$ cat config.mk
export PLATFORM = asap7
export DESIGN_NAME = beam_thresh_loader
export DESIGN_NICKNAME = d
export VERILOG_FILES = /design/src/rtl/beam_thresh_pkg.sv /design/src/rtl/beam_thresh_shadow.sv /design/src/rtl/beam_thresh_loader.sv
export SDC_FILE = /design/constraint.sdc
export NUM_CORES = 2
export LEC_CHECK = 0
export BUFFER_PORTS_ARGS = -buffer_cell BUFx2_ASAP7_75t_R
export CORE_MARGIN = 3
export CORE_UTILIZATION = 35
export CORNER = BC
export CTS_BUF_LIST = BUFx16f_ASAP7_75t_R
export CTS_CLUSTER_DIAMETER = 40
export DETAILED_ROUTE_END_ITERATION = 7
export MAX_ROUTING_LAYER = M5
export PLACE_DENSITY_LB_ADDON = 0.05
export SYNTH_ARGS = -nofsm -noshare
export SYNTH_HDL_FRONTEND = slang
export SYNTH_SLANG_ARGS = --single-unit
$ cat constraint.sdc
# times in ps, capacitances in fF
create_clock -name clk_i -period 360 [get_ports clk_i]
set_input_delay 36 -clock clk_i [delete_from_list [all_inputs] [get_ports clk_i]]
set_output_delay 36 -clock clk_i [all_outputs]
set_load 5 [all_outputs]
$ cat src/rtl/beam_thresh_pkg.sv
// rtl/beam_thresh_pkg.sv - shared types and helpers for the beam threshold loader
package beam_thresh_pkg;

    localparam int THRESH_BITS = 18;

    typedef enum logic [2:0] {
        ST_INIT   = 3'd0,
        ST_IDLE   = 3'd1,
        ST_LOAD   = 3'd2,
        ST_UPDATE = 3'd3,
        ST_DONE   = 3'd4
    } thresh_state_t;

    // The DSP compares against a negated threshold, so magnitudes are loaded as
    // their two's complement; a zero magnitude stays zero.
    function automatic logic [THRESH_BITS-1:0] to_dsp_thresh(input logic [THRESH_BITS-1:0] mag);
        return (~mag) + {{(THRESH_BITS-1){1'b0}}, 1'b1};
    endfunction

endpackage

$ cat src/rtl/beam_thresh_shadow.sv
// rtl/beam_thresh_shadow.sv - per-beam shadow threshold register file
module beam_thresh_shadow
    import beam_thresh_pkg::*;
#(
    parameter int                     NBEAM          = 48,
    parameter logic [THRESH_BITS-1:0] THRESH_DEFAULT = 18'd20000,
    parameter int                     AW             = $clog2(NBEAM)
) (
    input  logic                   clk,
    input  logic                   rst_n,
    input  logic                   wr_en,
    input  logic [AW-1:0]          wr_addr,
    input  logic [THRESH_BITS-1:0] wr_data,
    input  logic [AW-1:0]          rd_addr,
    output logic [THRESH_BITS-1:0] rd_data
);

    // Flop-based so every entry can be forced back to the default on reset.
    logic [THRESH_BITS-1:0] mem [NBEAM];

    // Shadow storage: reset to default, otherwise single write port.
    always_ff @(posedge clk or negedge rst_n) begin
        if (!rst_n) begin
            for (int i = 0; i < NBEAM; i++) begin
                mem[i] <= THRESH_DEFAULT;
            end
        end else if (wr_en) begin
            mem[wr_addr] <= wr_data;
        end
    end

    assign rd_data = mem[rd_addr];

endmodule

$ cat src/rtl/beam_thresh_loader.sv
// rtl/beam_thresh_loader.sv - serial threshold loader for a bank of dual_pueo_beam DSPs
module beam_thresh_loader
    import beam_thresh_pkg::*;
#(
    parameter int                     NBEAM          = 48,
    parameter logic [THRESH_BITS-1:0] THRESH_DEFAULT = 18'd20000
) (
    input  logic                      clk_i,
    input  logic                      rst_ni,
    input  logic                      wr_valid_i,
    output logic                      wr_ready_o,
    input  logic [$clog2(NBEAM)-1:0]  wr_addr_i,
    input  logic [THRESH_BITS-1:0]    wr_data_i,
    input  logic                      commit_i,
    output logic                      busy_o,
    output logic                      done_o,
    output logic [THRESH_BITS-1:0]    thresh_o,
    output logic [NBEAM-1:0]          thresh_ce_o,
    output logic                      update_o
);

    localparam int              AW       = $clog2(NBEAM);
    localparam logic [AW-1:0]   LAST_IDX = AW'(NBEAM - 1);
    localparam logic [AW-1:0]   IDX_ONE  = AW'(1);
    localparam logic [NBEAM-1:0] CE_FIRST = NBEAM'(1);

    thresh_state_t          state;
    logic [AW-1:0]          idx;
    logic [AW-1:0]          rd_idx;
    logic                   pending;
    logic                   wr_fire;
    logic                   wr_hit;
    logic                   start;
    logic [THRESH_BITS-1:0] rd_data;
    logic [THRESH_BITS-1:0] first_mag;

    assign wr_fire = wr_valid_i & wr_ready_o;
    // Out-of-range addresses complete the handshake but never touch storage.
    assign wr_hit  = wr_fire & (32'(wr_addr_i) < NBEAM);

    beam_thresh_shadow #(
        .NBEAM          (NBEAM),
        .THRESH_DEFAULT (THRESH_DEFAULT),
        .AW             (AW)
    ) u_shadow (
        .clk     (clk_i),
        .rst_n   (rst_ni),
        .wr_en   (wr_hit),
        .wr_addr (wr_addr_i),
        .wr_data (wr_data_i),
        .rd_addr (rd_idx),
        .rd_data (rd_data)
    );

    // Read one beam ahead of the strobe so the output register holds the current beam.
    always_comb begin
        rd_idx = '0;
        if (state == ST_LOAD && idx != LAST_IDX) begin
            rd_idx = idx + IDX_ONE;
        end
    end

    // Beam 0 is registered on the starting edge; a same-cycle write to it must be seen.
    always_comb begin
        first_mag = rd_data;
        if (wr_hit && wr_addr_i == '0) begin
            first_mag = wr_data_i;
        end
    end

    // A sequence begins after reset, on an idle commit, or on a queued commit at DONE.
    always_comb begin
        start = 1'b0;
        case (state)
            ST_INIT: start = 1'b1;
            ST_IDLE: start = commit_i;
            ST_DONE: start = pending | commit_i;
            default: start = 1'b0;
        endcase
    end

    // Sequencer: state, beam index, pending request and all registered outputs.
    always_ff @(posedge clk_i or negedge rst_ni) begin
        if (!rst_ni) begin
            state       <= ST_INIT;
            idx         <= '0;
            pending     <= 1'b0;
            thresh_o    <= '0;
            thresh_ce_o <= '0;
            update_o    <= 1'b0;
            done_o      <= 1'b0;
            busy_o      <= 1'b1;
            wr_ready_o  <= 1'b0;
        end else begin
            update_o <= 1'b0;
            done_o   <= 1'b0;

            if (state != ST_IDLE && commit_i) begin
                pending <= 1'b1;
            end

            if (start) begin
                state       <= ST_LOAD;
                idx         <= '0;
                thresh_ce_o <= CE_FIRST;
                thresh_o    <= to_dsp_thresh(first_mag);
                busy_o      <= 1'b1;
                wr_ready_o  <= 1'b0;
                if (state == ST_DONE) begin
                    pending <= 1'b0;
                end
            end else begin
                case (state)
                    ST_LOAD: begin
                        if (idx == LAST_IDX) begin
                            state       <= ST_UPDATE;
                            thresh_ce_o <= '0;
                            update_o    <= 1'b1;
                        end else begin
                            idx         <= idx + IDX_ONE;
                            thresh_ce_o <= thresh_ce_o << 1;
                            thresh_o    <= to_dsp_thresh(rd_data);
                        end
                    end
                    ST_UPDATE: begin
                        state  <= ST_DONE;
                        done_o <= 1'b1;
                        busy_o <= pending | commit_i;
                    end
                    ST_DONE: begin
                        state      <= ST_IDLE;
                        busy_o     <= 1'b0;
                        wr_ready_o <= 1'b1;
                    end
                    default: ;
                endcase
            end
        end
    end

endmodule

$ cat asap7_excerpts/config.mk
# From asap7/config.mk (excerpt)
# A value set with ?= is a default, which the design's own settings replace.
export DONT_USE_CELLS          = *x1p*_ASAP7* *xp*_ASAP7*
export DONT_USE_CELLS          += SDF* ICG*
export IO_PLACER_H             ?= M4
export IO_PLACER_V             ?= M5
export MIN_ROUTING_LAYER       ?= M2
export MIN_CLK_ROUTING_LAYER   ?= M4
export MAX_ROUTING_LAYER       ?= M7
$ cat asap7_excerpts/tech.lef
# From asap7/lef/asap7_tech_1x_201209.lef (excerpt)
LAYER M1
  TYPE ROUTING ;
  DIRECTION VERTICAL ;
  PITCH 0.036 ;
  WIDTH 0.018 ;
END M1
LAYER M2
  TYPE ROUTING ;
  DIRECTION HORIZONTAL ;
  WIDTH 0.018 ;
  PITCH 0.045 0.036 ;
END M2
LAYER M3
  TYPE ROUTING ;
  DIRECTION VERTICAL ;
  PITCH 0.036 ;
  WIDTH 0.018 ;
END M3
LAYER M4
  TYPE ROUTING ;
  DIRECTION HORIZONTAL ;
  PITCH 0.048 ;
  WIDTH 0.024 ;
END M4
LAYER M5
  TYPE ROUTING ;
  DIRECTION VERTICAL ;
  PITCH 0.048 ;
  WIDTH 0.024 ;
END M5
LAYER M6
  TYPE ROUTING ;
  DIRECTION HORIZONTAL ;
  PITCH 0.064 ;
  WIDTH 0.032 ;
END M6
LAYER M7
  TYPE ROUTING ;
  DIRECTION VERTICAL ;
  PITCH 0.064 ;
  WIDTH 0.032 ;
  TYPE ROUTING ;
  DIRECTION VERTICAL ;
END M7
# From asap7/lef/asap7sc7p5t_28_R_1x_220121a.lef (excerpt)
SITE asap7sc7p5t
  CLASS CORE ;
  SIZE 0.054 BY 0.270 ;
END asap7sc7p5t
$ cat asap7_excerpts/setRC.tcl
# From asap7/setRC.tcl (excerpt)
# kohm/um and fF/um, for estimates until the routed wires are extracted.
set_layer_rc -layer M2 -resistance 4.62311E-02 -capacitance 1.84542E-01
set_layer_rc -layer M3 -resistance 3.63251E-02 -capacitance 1.53955E-01
set_layer_rc -layer M4 -resistance 2.03083E-02 -capacitance 1.89434E-01
set_layer_rc -layer M5 -resistance 1.93005E-02 -capacitance 1.71593E-01
set_layer_rc -layer M6 -resistance 1.18619E-02 -capacitance 1.76146E-01
set_layer_rc -layer M7 -resistance 1.25311E-02 -capacitance 1.47030E-01
set_wire_rc -signal -resistance 3.23151E-02 -capacitance 1.73323E-01
set_wire_rc -clock -resistance 5.13971E-02 -capacitance 1.44549E-01
$ cat asap7_excerpts/cells.lib
/* An excerpt, not the whole library; the values are those that the flow read. It holds, for a
   selection of cell families, the type with the most instances after synthesis. It also covers part
   of the worst setup path after synthesis. Delay tables are given for some arcs of that path, cut
   to the rows and columns near its slews and loads. Of an arc's conditions, only those that set its
   delay on the path are kept. Further tables are examples, with their first few index points only.
   All files have the units and conditions of the first. Other cells, attributes and tables are
   omitted. */
/* asap7/lib/NLDM/asap7sc7p5t_AO_RVT_FF_nldm_211120.lib.gz */
library (asap7sc7p5t_AO_RVT_FF_nldm_211120) {
  delay_model : table_lookup;
  capacitive_load_unit (1,ff);
  leakage_power_unit : "1pW";
  time_unit : "1ps";
  voltage_unit : "1V";
  nom_temperature : 0;
  nom_voltage : 0.77;
  operating_conditions (PVT_0P77V_0C) {
    process : 1;
    temperature : 0;
    voltage : 0.77;
  }
  power_lut_template (power_template_7x7_x1) {
    variable_1 : input_transition_time;
    variable_2 : total_output_net_capacitance;
  }
  cell (AO21x1_ASAP7_75t_R) {
    area : 0.08748;
    leakage_power () {
      value : 82.0151;
    }
    pin (Y) {
      direction : output;
      function : "(A1 * A2) + (B)";
      internal_power () {
        related_pin : "B";
        when : "(!A1 * !A2)";
        rise_power (power_template_7x7_x1) {
          index_1 ("5, 10, 20");
          index_2 ("0.72, 1.44, 2.88");
          values ( \
            "0.124563, 0.130423, 0.135505", \
            "0.118582, 0.123404, 0.128664", \
            "0.11508, 0.119451, 0.125006" \
          );
        }
      }
    }
    pin (A1) {
      direction : input;
      capacitance : 0.620008;
    }
    pin (A2) {
      direction : input;
      capacitance : 0.634173;
    }
    pin (B) {
      direction : input;
      capacitance : 0.634463;
    }
  }
}
/* asap7/lib/NLDM/asap7sc7p5t_INVBUF_RVT_FF_nldm_220122.lib.gz */
library (asap7sc7p5t_INVBUF_RVT_FF_nldm_211120) {
  lu_table_template (delay_template_7x7_x1) {
    variable_1 : input_net_transition;
    variable_2 : total_output_net_capacitance;
  }
  cell (BUFx6f_ASAP7_75t_R) {
    area : 0.1458;
    pin (Y) {
      direction : output;
      function : "A";
      timing () {
        related_pin : "A";
        timing_sense : positive_unate;
        timing_type : combinational;
        cell_fall (delay_template_7x7_x1) {
          index_1 ("20, 40");
          index_2 ("2.88, 5.76, 11.52, 23.04");
          values ( \
            "16.4406, 18.0847, 20.795, 25.6444", \
            "20.8547, 22.59, 25.426, 30.38" \
          );
        }
      }
    }
    pin (A) {
      direction : input;
      capacitance : 1.33316;
    }
  }
}
/* asap7/lib/NLDM/asap7sc7p5t_OA_RVT_FF_nldm_211120.lib.gz */
library (asap7sc7p5t_OA_RVT_FF_nldm_211120) {
  lu_table_template (delay_template_7x7_x1) {
    variable_1 : input_net_transition;
    variable_2 : total_output_net_capacitance;
  }
  cell (OA211x2_ASAP7_75t_R) {
    area : 0.11664;
    pin (Y) {
      direction : output;
      function : "(A1 * B * C) + (A2 * B * C)";
      timing () {
        related_pin : "C";
        timing_sense : positive_unate;
        timing_type : combinational;
        when : "(A1 * A2 * B)";
        cell_fall (delay_template_7x7_x1) {
          index_1 ("10, 20");
          index_2 ("1.44, 2.88");
          values ( \
            "28.6706, 31.5883", \
            "31.9513, 34.8739" \
          );
        }
      }
    }
    pin (A1) {
      direction : input;
      capacitance : 0.541166;
    }
    pin (A2) {
      direction : input;
      capacitance : 0.570419;
    }
    pin (B) {
      direction : input;
      capacitance : 0.437017;
    }
    pin (C) {
      direction : input;
      capacitance : 0.447261;
    }
  }
}
/* asap7/lib/NLDM/asap7sc7p5t_SIMPLE_RVT_FF_nldm_211120.lib.gz */
library (asap7sc7p5t_SIMPLE_RVT_FF_nldm_250407) {
  lu_table_template (delay_template_7x7) {
    variable_1 : input_net_transition;
    variable_2 : total_output_net_capacitance;
  }
  cell (AND3x1_ASAP7_75t_R) {
    area : 0.08748;
    pin (Y) {
      direction : output;
      function : "(A * B * C)";
      timing () {
        related_pin : "B";
        timing_sense : positive_unate;
        timing_type : combinational;
        cell_rise (delay_template_7x7) {
          index_1 ("10, 20, 40");
          index_2 ("0.72, 1.44, 2.88");
          values ( \
            "17.7186, 20.3156, 24.7689", \
            "19.5793, 22.1907, 26.653", \
            "22.2795, 24.9614, 29.5257" \
          );
        }
      }
    }
    pin (A) {
      direction : input;
      capacitance : 0.653322;
    }
    pin (B) {
      direction : input;
      capacitance : 0.612447;
    }
    pin (C) {
      direction : input;
      capacitance : 0.645417;
    }
  }
  cell (NOR2x1_ASAP7_75t_R) {
    area : 0.08748;
    cell_leakage_power : 45.8729;
    leakage_power () {
      value : 45.8729;
    }
    pin (Y) {
      direction : output;
      function : "(!A * !B)";
    }
    pin (A) {
      direction : input;
      capacitance : 1.08944;
    }
    pin (B) {
      direction : input;
      capacitance : 1.10419;
    }
  }
  cell (OR4x2_ASAP7_75t_R) {
    area : 0.11664;
    pin (Y) {
      direction : output;
      function : "(A) + (B) + (C) + (D)";
      timing () {
        related_pin : "D";
        timing_sense : positive_unate;
        timing_type : combinational;
        cell_fall (delay_template_7x7) {
          index_1 ("5, 10, 20");
          index_2 ("5.76, 11.52, 23.04");
          values ( \
            "40.1276, 48.715, 63.5289", \
            "40.9294, 49.5161, 64.3388", \
            "42.398, 50.9912, 65.8296" \
          );
        }
      }
    }
    pin (A) {
      direction : input;
      capacitance : 0.656953;
    }
    pin (B) {
      direction : input;
      capacitance : 0.61397;
    }
    pin (C) {
      direction : input;
      capacitance : 0.611683;
    }
    pin (D) {
      direction : input;
      capacitance : 0.629715;
    }
  }
}
/* asap7/lib/NLDM/asap7sc7p5t_SEQ_RVT_FF_nldm_220123.lib */
library (asap7sc7p5t_SEQ_RVT_FF_nldm_220123) {
  power_lut_template (passive_power_template_7x1) {
    variable_1 : input_transition_time;
  }
  cell (DFFASRHQNx1_ASAP7_75t_R) {
    area : 0.37908;
    leakage_power () {
      value : 190.671;
    }
    pin (QN) {
      direction : output;
      function : "IQN";
    }
    pin (CLK) {
      direction : input;
      capacitance : 0.503152;
      internal_power () {
        when : "(!D * !RESETN * !SETN * !QN)";
        rise_power (passive_power_template_7x1) {
          index_1 ("5, 10");
          values ( \
            "0.3345, 0.32966" \
          );
        }
      }
    }
    pin (D) {
      direction : input;
      capacitance : 0.623429;
    }
    pin (RESETN) {
      direction : input;
      capacitance : 0.802909;
    }
    pin (SETN) {
      direction : input;
      capacitance : 1.16446;
    }
    ff (IQN,IQNN) {
      clear : "!SETN";
      clocked_on : "CLK";
      next_state : "!D";
      preset : "!RESETN";
    }
  }
}
=== The excerpt's cells in the synthesized netlist ===
{| class="wikitable"
|+ Instances and area
! library cell !! count !! area (um^2)
|-
| AO21x1 || 1015 || 88.792
|-
| DFFASRHQNx1 || 944 || 357.852
|-
| NOR2x1 || 789 || 69.022
|-
| AND3x1 || 154 || 13.472
|-
| OA211x2 || 80 || 9.331
|-
| BUFx6f || 6 || 0.875
|-
| OR4x2 || 1 || 0.117
|-
| types not in the excerpt (41) || 1705 || 161.984
|-
| total || 4694 || 701.444
|}

=== Cell delays on the worst setup path before layout ===
No wires, ideal clock.

* Path type: register to register
* Clock arrival at the launching flip-flop: 0.0 ps

{| class="wikitable"
|+ Arcs
! library cell !! arc !! edge in and out !! slew at the input (ps) !! fanout !! output load (fF) !! cell delay (ps) !! output arrival (ps)
|-
| DFFASRHQNx1 || CLK to QN || rise to fall || 0.0 || 4 || 3.66 || 47.8 || 47.8
|-
| BUFx6f || A to Y || fall to fall || 30.6 || 10 || 9.03 || 22.0 || 69.9
|-
| XNOR2x1 || A to Y || fall to fall || 11.8 || 1 || 0.63 || 14.9 || 84.8
|-
| OR4x2 || D to Y || fall to fall || 8.7 || 6 || 6.46 || 41.8 || 126.5
|-
| BUFx3 || A to Y || fall to fall || 25.0 || 10 || 5.68 || 22.3 || 148.9
|-
| BUFx3 || A to Y || fall to fall || 13.1 || 10 || 6.23 || 19.5 || 168.3
|-
| BUFx2 || A to Y || fall to fall || 13.6 || 10 || 5.47 || 21.8 || 190.1
|-
| OA211x2 || C to Y || fall to fall || 16.6 || 1 || 0.63 || 29.2 || 219.3
|-
| AO21x1 || B to Y || fall to fall || 9.2 || 1 || 1.10 || 17.1 || 236.4
|-
| AOI22x1 || B1 to Y || fall to rise || 9.2 || 1 || 0.61 || 10.1 || 246.5
|-
| AND3x1 || B to Y || rise to rise || 14.6 || 1 || 0.54 || 17.9 || 264.4
|-
| OA211x2 || A1 to Y || rise to rise || 8.4 || 3 || 2.96 || 23.3 || 287.7
|-
| AND4x1 || C to Y || rise to rise || 14.8 || 2 || 1.73 || 26.5 || 314.2
|-
| AND3x1 || C to Y || rise to rise || 16.6 || 1 || 1.16 || 20.2 || 334.4
|-
| OA31x2 || A3 to Y || rise to rise || 11.9 || 1 || 0.62 || 18.6 || 353.0
|}

* Arrival time: 353.0 ps
* Data required time: 345.3 ps
* Setup slack: -7.8 ps

==> flow_summary_export.csv <==
group,metric,value,unit
layout,utilization,40.25,%
layout,layout_commonest_cell,"AO21x1",
layout,diodes,0,
route,wl_per_cell,3.692,um
power,powerDensity,8248,nW/um^2
worst_setup_path,crit_path_max_fanout,14,
sta,finalSetupViolCount,17,
worst_setup_path,startpoint_type,"flip-flop",
clocking,worstSkewPairLatency,80,ps
clocking,htree_num_levels,2,
power,p_total,0.006572,W
die,ios,98,
layout,nNetsFinal,5813,
clocking,cts_max_path_buffers,3,
worst_setup_path,max_stage_delay,51,ps
synth,async_flop_share,100.0,%
sta,finalMaxSlewViolations,0,
power,ir_drop,5.863,mV
synth,yosysSeqAreaShare,51.02,%
clocking,clk_pin_slew,27,ps
place,port-buffer-count,97,
sta,fin_ws,-42.28,ps
place,dp_hpwl,15600,um
worst_setup_path,end_kind,"flip-flop",
sta,fin_skew,10.46,ps
power,power.static_leakage,493.9,nW
worst_setup_path,path_cells,"BUFx3 > XOR2x2 > AND4x1 > BUFx6f > BUFx12f > BUFx12f > AO21x1 > OA22x2 > AO32x1 > OR4x1 > AO32x1 > AND2x2 > AND4x1 > BUFx3 > AOI21x1 > OA31x2",
sta,min_period,402.3,ps
global_route,grt_max_degree,81,
synth,syn-cell-area,701.4,sq um
layout,mostFrequentLayoutCells,"AO21x1, DFFASRHQNx1, TIEHIx1, NOR2x1, BUFx3",
route,postRouteAntennaNets,0,
clocking,clockRootBuffer,"BUFx16f",
sta,slew_headroom,29.35,%
layout,multi_input_area,304.2,sq um
place,placed_cell_area,772.1,sq um
flow_run,max_cap_viol_count,0,
layout,fin_area,796.8,sq um
synth,netlist_instances,4694,
layout,areaGrowthSynthToFinish,13.60,%
route,wl,23030,um
die,coreArea,1980,sq um
route,viasPerCell,8.387,
layout,drive_gt1_share,22.61,%
global_route,track_usage,13.28,%
synth,yosysUniqueCellTypes,48,
worst_setup_path,criticalPathCategory,"reg2reg",
worst_setup_path,required,424,ps
synth,ys_seq_elements,944,
global_route,grt_overflow_total,0,
global_route,grt_pass1_vias,42900,
place,gp_congestion,0.6504,
die,rows,164,
layout,fillers,9938,
route,route.detailed.drc,0,
sta,worst_pin_slew,226.1,ps
synth,ys_warn_count,1,
clocking,cts_tree,"built",
worst_hold_path,hold_class,"in2reg",
worst_setup_path,crit_arrival,466,ps
die,die_area,2577,sq um
status,outcome,"finished with violations",
global_route,grt_pass1_wl,31810,um
clocking,cts-buffers-inserted,53,
synth,ys.flop_type,"DFFASRHQNx1",
route,dr_total_vias,52310,
die,chipWidth,50.77,um
clocking,cts.sinks,944,
route,drt_iter0_drc,1425,
die,fp.dieH,50.77,um
sta,holdWs,11.97,ps
layout,seq_area,357.9,sq um
sta,fmax,2486,MHz
sta,finalHoldViolations,0,
route,dr.pass1.iters,4,
sta,period_share,111.7,%
worst_setup_path,crit_slowest_cell,"DFFASRHQNx1",
sta,rsz0062_at_grt,"yes",
synth,avgSynthCellArea,0.1494,sq um
status,violations,"negative setup slack",
die,start_util,35.43,%
## sequential cells by signal (all words and copies together) (netlist names), 3 cells and up
signal and count:
idx 6, state 3, thresh_ce_o 48, thresh_o 18, u_shadow.mem 864
## synthesized netlist by cell type, types with 43 or more instances
master / count / area (sq um)
AO21x1: 1015 / 88.79
DFFASRHQNx1: 944 / 357.9
NOR2x1: 789 / 69.02
BUFx2: 441 / 32.15
AND2x2: 262 / 22.92
AND3x1: 154 / 13.47
OA21x2: 152 / 15.51
NAND2x1: 137 / 11.98
INVx1: 113 / 4.943
AO32x1: 85 / 9.914
OA211x2: 80 / 9.331
AO22x1: 77 / 10.10
AND5x1: 53 / 6.182
OA22x2: 50 / 7.290
AO221x1: 46 / 6.707
OR3x1: 43 / 3.762
OR4x1: 43 / 4.389
## worst paths after layout
check,from,endpoint,slack [ps],cells past startpoint
max in group asynchronous,rst_ni,u_shadow.mem[747],212,4
hold reg to reg,thresh_ce_o[36],thresh_ce_o[37],45,2
setup reg to reg,idx[1],thresh_o[17],-42,16
hold / removal,wr_data_i[11],u_shadow.mem[119],12,4
min in group asynchronous,rst_ni,u_shadow.mem[499],24,4
setup / recovery,idx[1],thresh_o[17],-42,16
## routing by layer
metal | GRT usage, % | share of wire (%) | wire length [um]
M4 | 2.850 | 9.2 | 2121
M5 | 0.8530 | 1.1 | 246
M2 | 26.75 | 44 | 10090
M6 | - | 0 | 0
M3 | 19.43 | 46 | 10570
M7 | - | 0 | 0
## report_power, final
group	internal, W	total, W	leakage [nW]	switching (W)
clock network	0.00145	0.00298	19.8	0.00153
registers	0.00329	0.00329	121	0.000000504
logic	0.0000329	0.000309	353	0.000276
total	0.00477	0.00657	494	0.00180
## stage by stage
step	setup WS, ps	instances	setup TNS (ps)
finish	-42.28	6237	-572.9
global route	-49.65	6237	-679.8
CTS	-37.14	6233	-467.4
detailed placement	-39.60	6107	-483.8
global placement	-37.56	6107	-466.9
floorplan	-2.140	5637	-2.140
## area by class of cell
cell class | instances | share of cell area, %
well taps | 411 | 1.504
repair buffers | 564 | 7.015
tie cells | 944 | 5.182
flip-flops and latches | 944 | 44.91
inverters | 115 | 0.6404
multi-input cells | 3163 | 38.18
clock inverters | 41 | 0.3586
clock buffers | 55 | 2.214
## worst max-delay path: cells and delay by family (launching register included)
family	cells	cell delay (ps)
compound gates	6	118
buf+inv	5	94
simple gates	4	84
flops	1	51
xor+xnor	1	21
## cell families after synthesis
kind of cell | Yosys count | synth area share, %
AO/OA/AOI/OAI | 1594 | 22.99
XOR/XNOR | 16 | 0.3804
adder cells (fa/ha/maj) | 1 | 0.01871
buffers and inverters | 586 | 5.745
flip-flops | 944 | 51.02
other | 1 | 0.006236
AND/OR/NAND/NOR | 1552 | 19.84
## what timing repair did
action,CTS,global route
hold buffers,20,0
pin swaps,6,0
setup buffers,7,3
resized for setup,24,9
cloned,3,1
endpoints found under the hold margin,177,0
endpoints found under the setup margin,17,17
(Power assumes the default switching activity.)
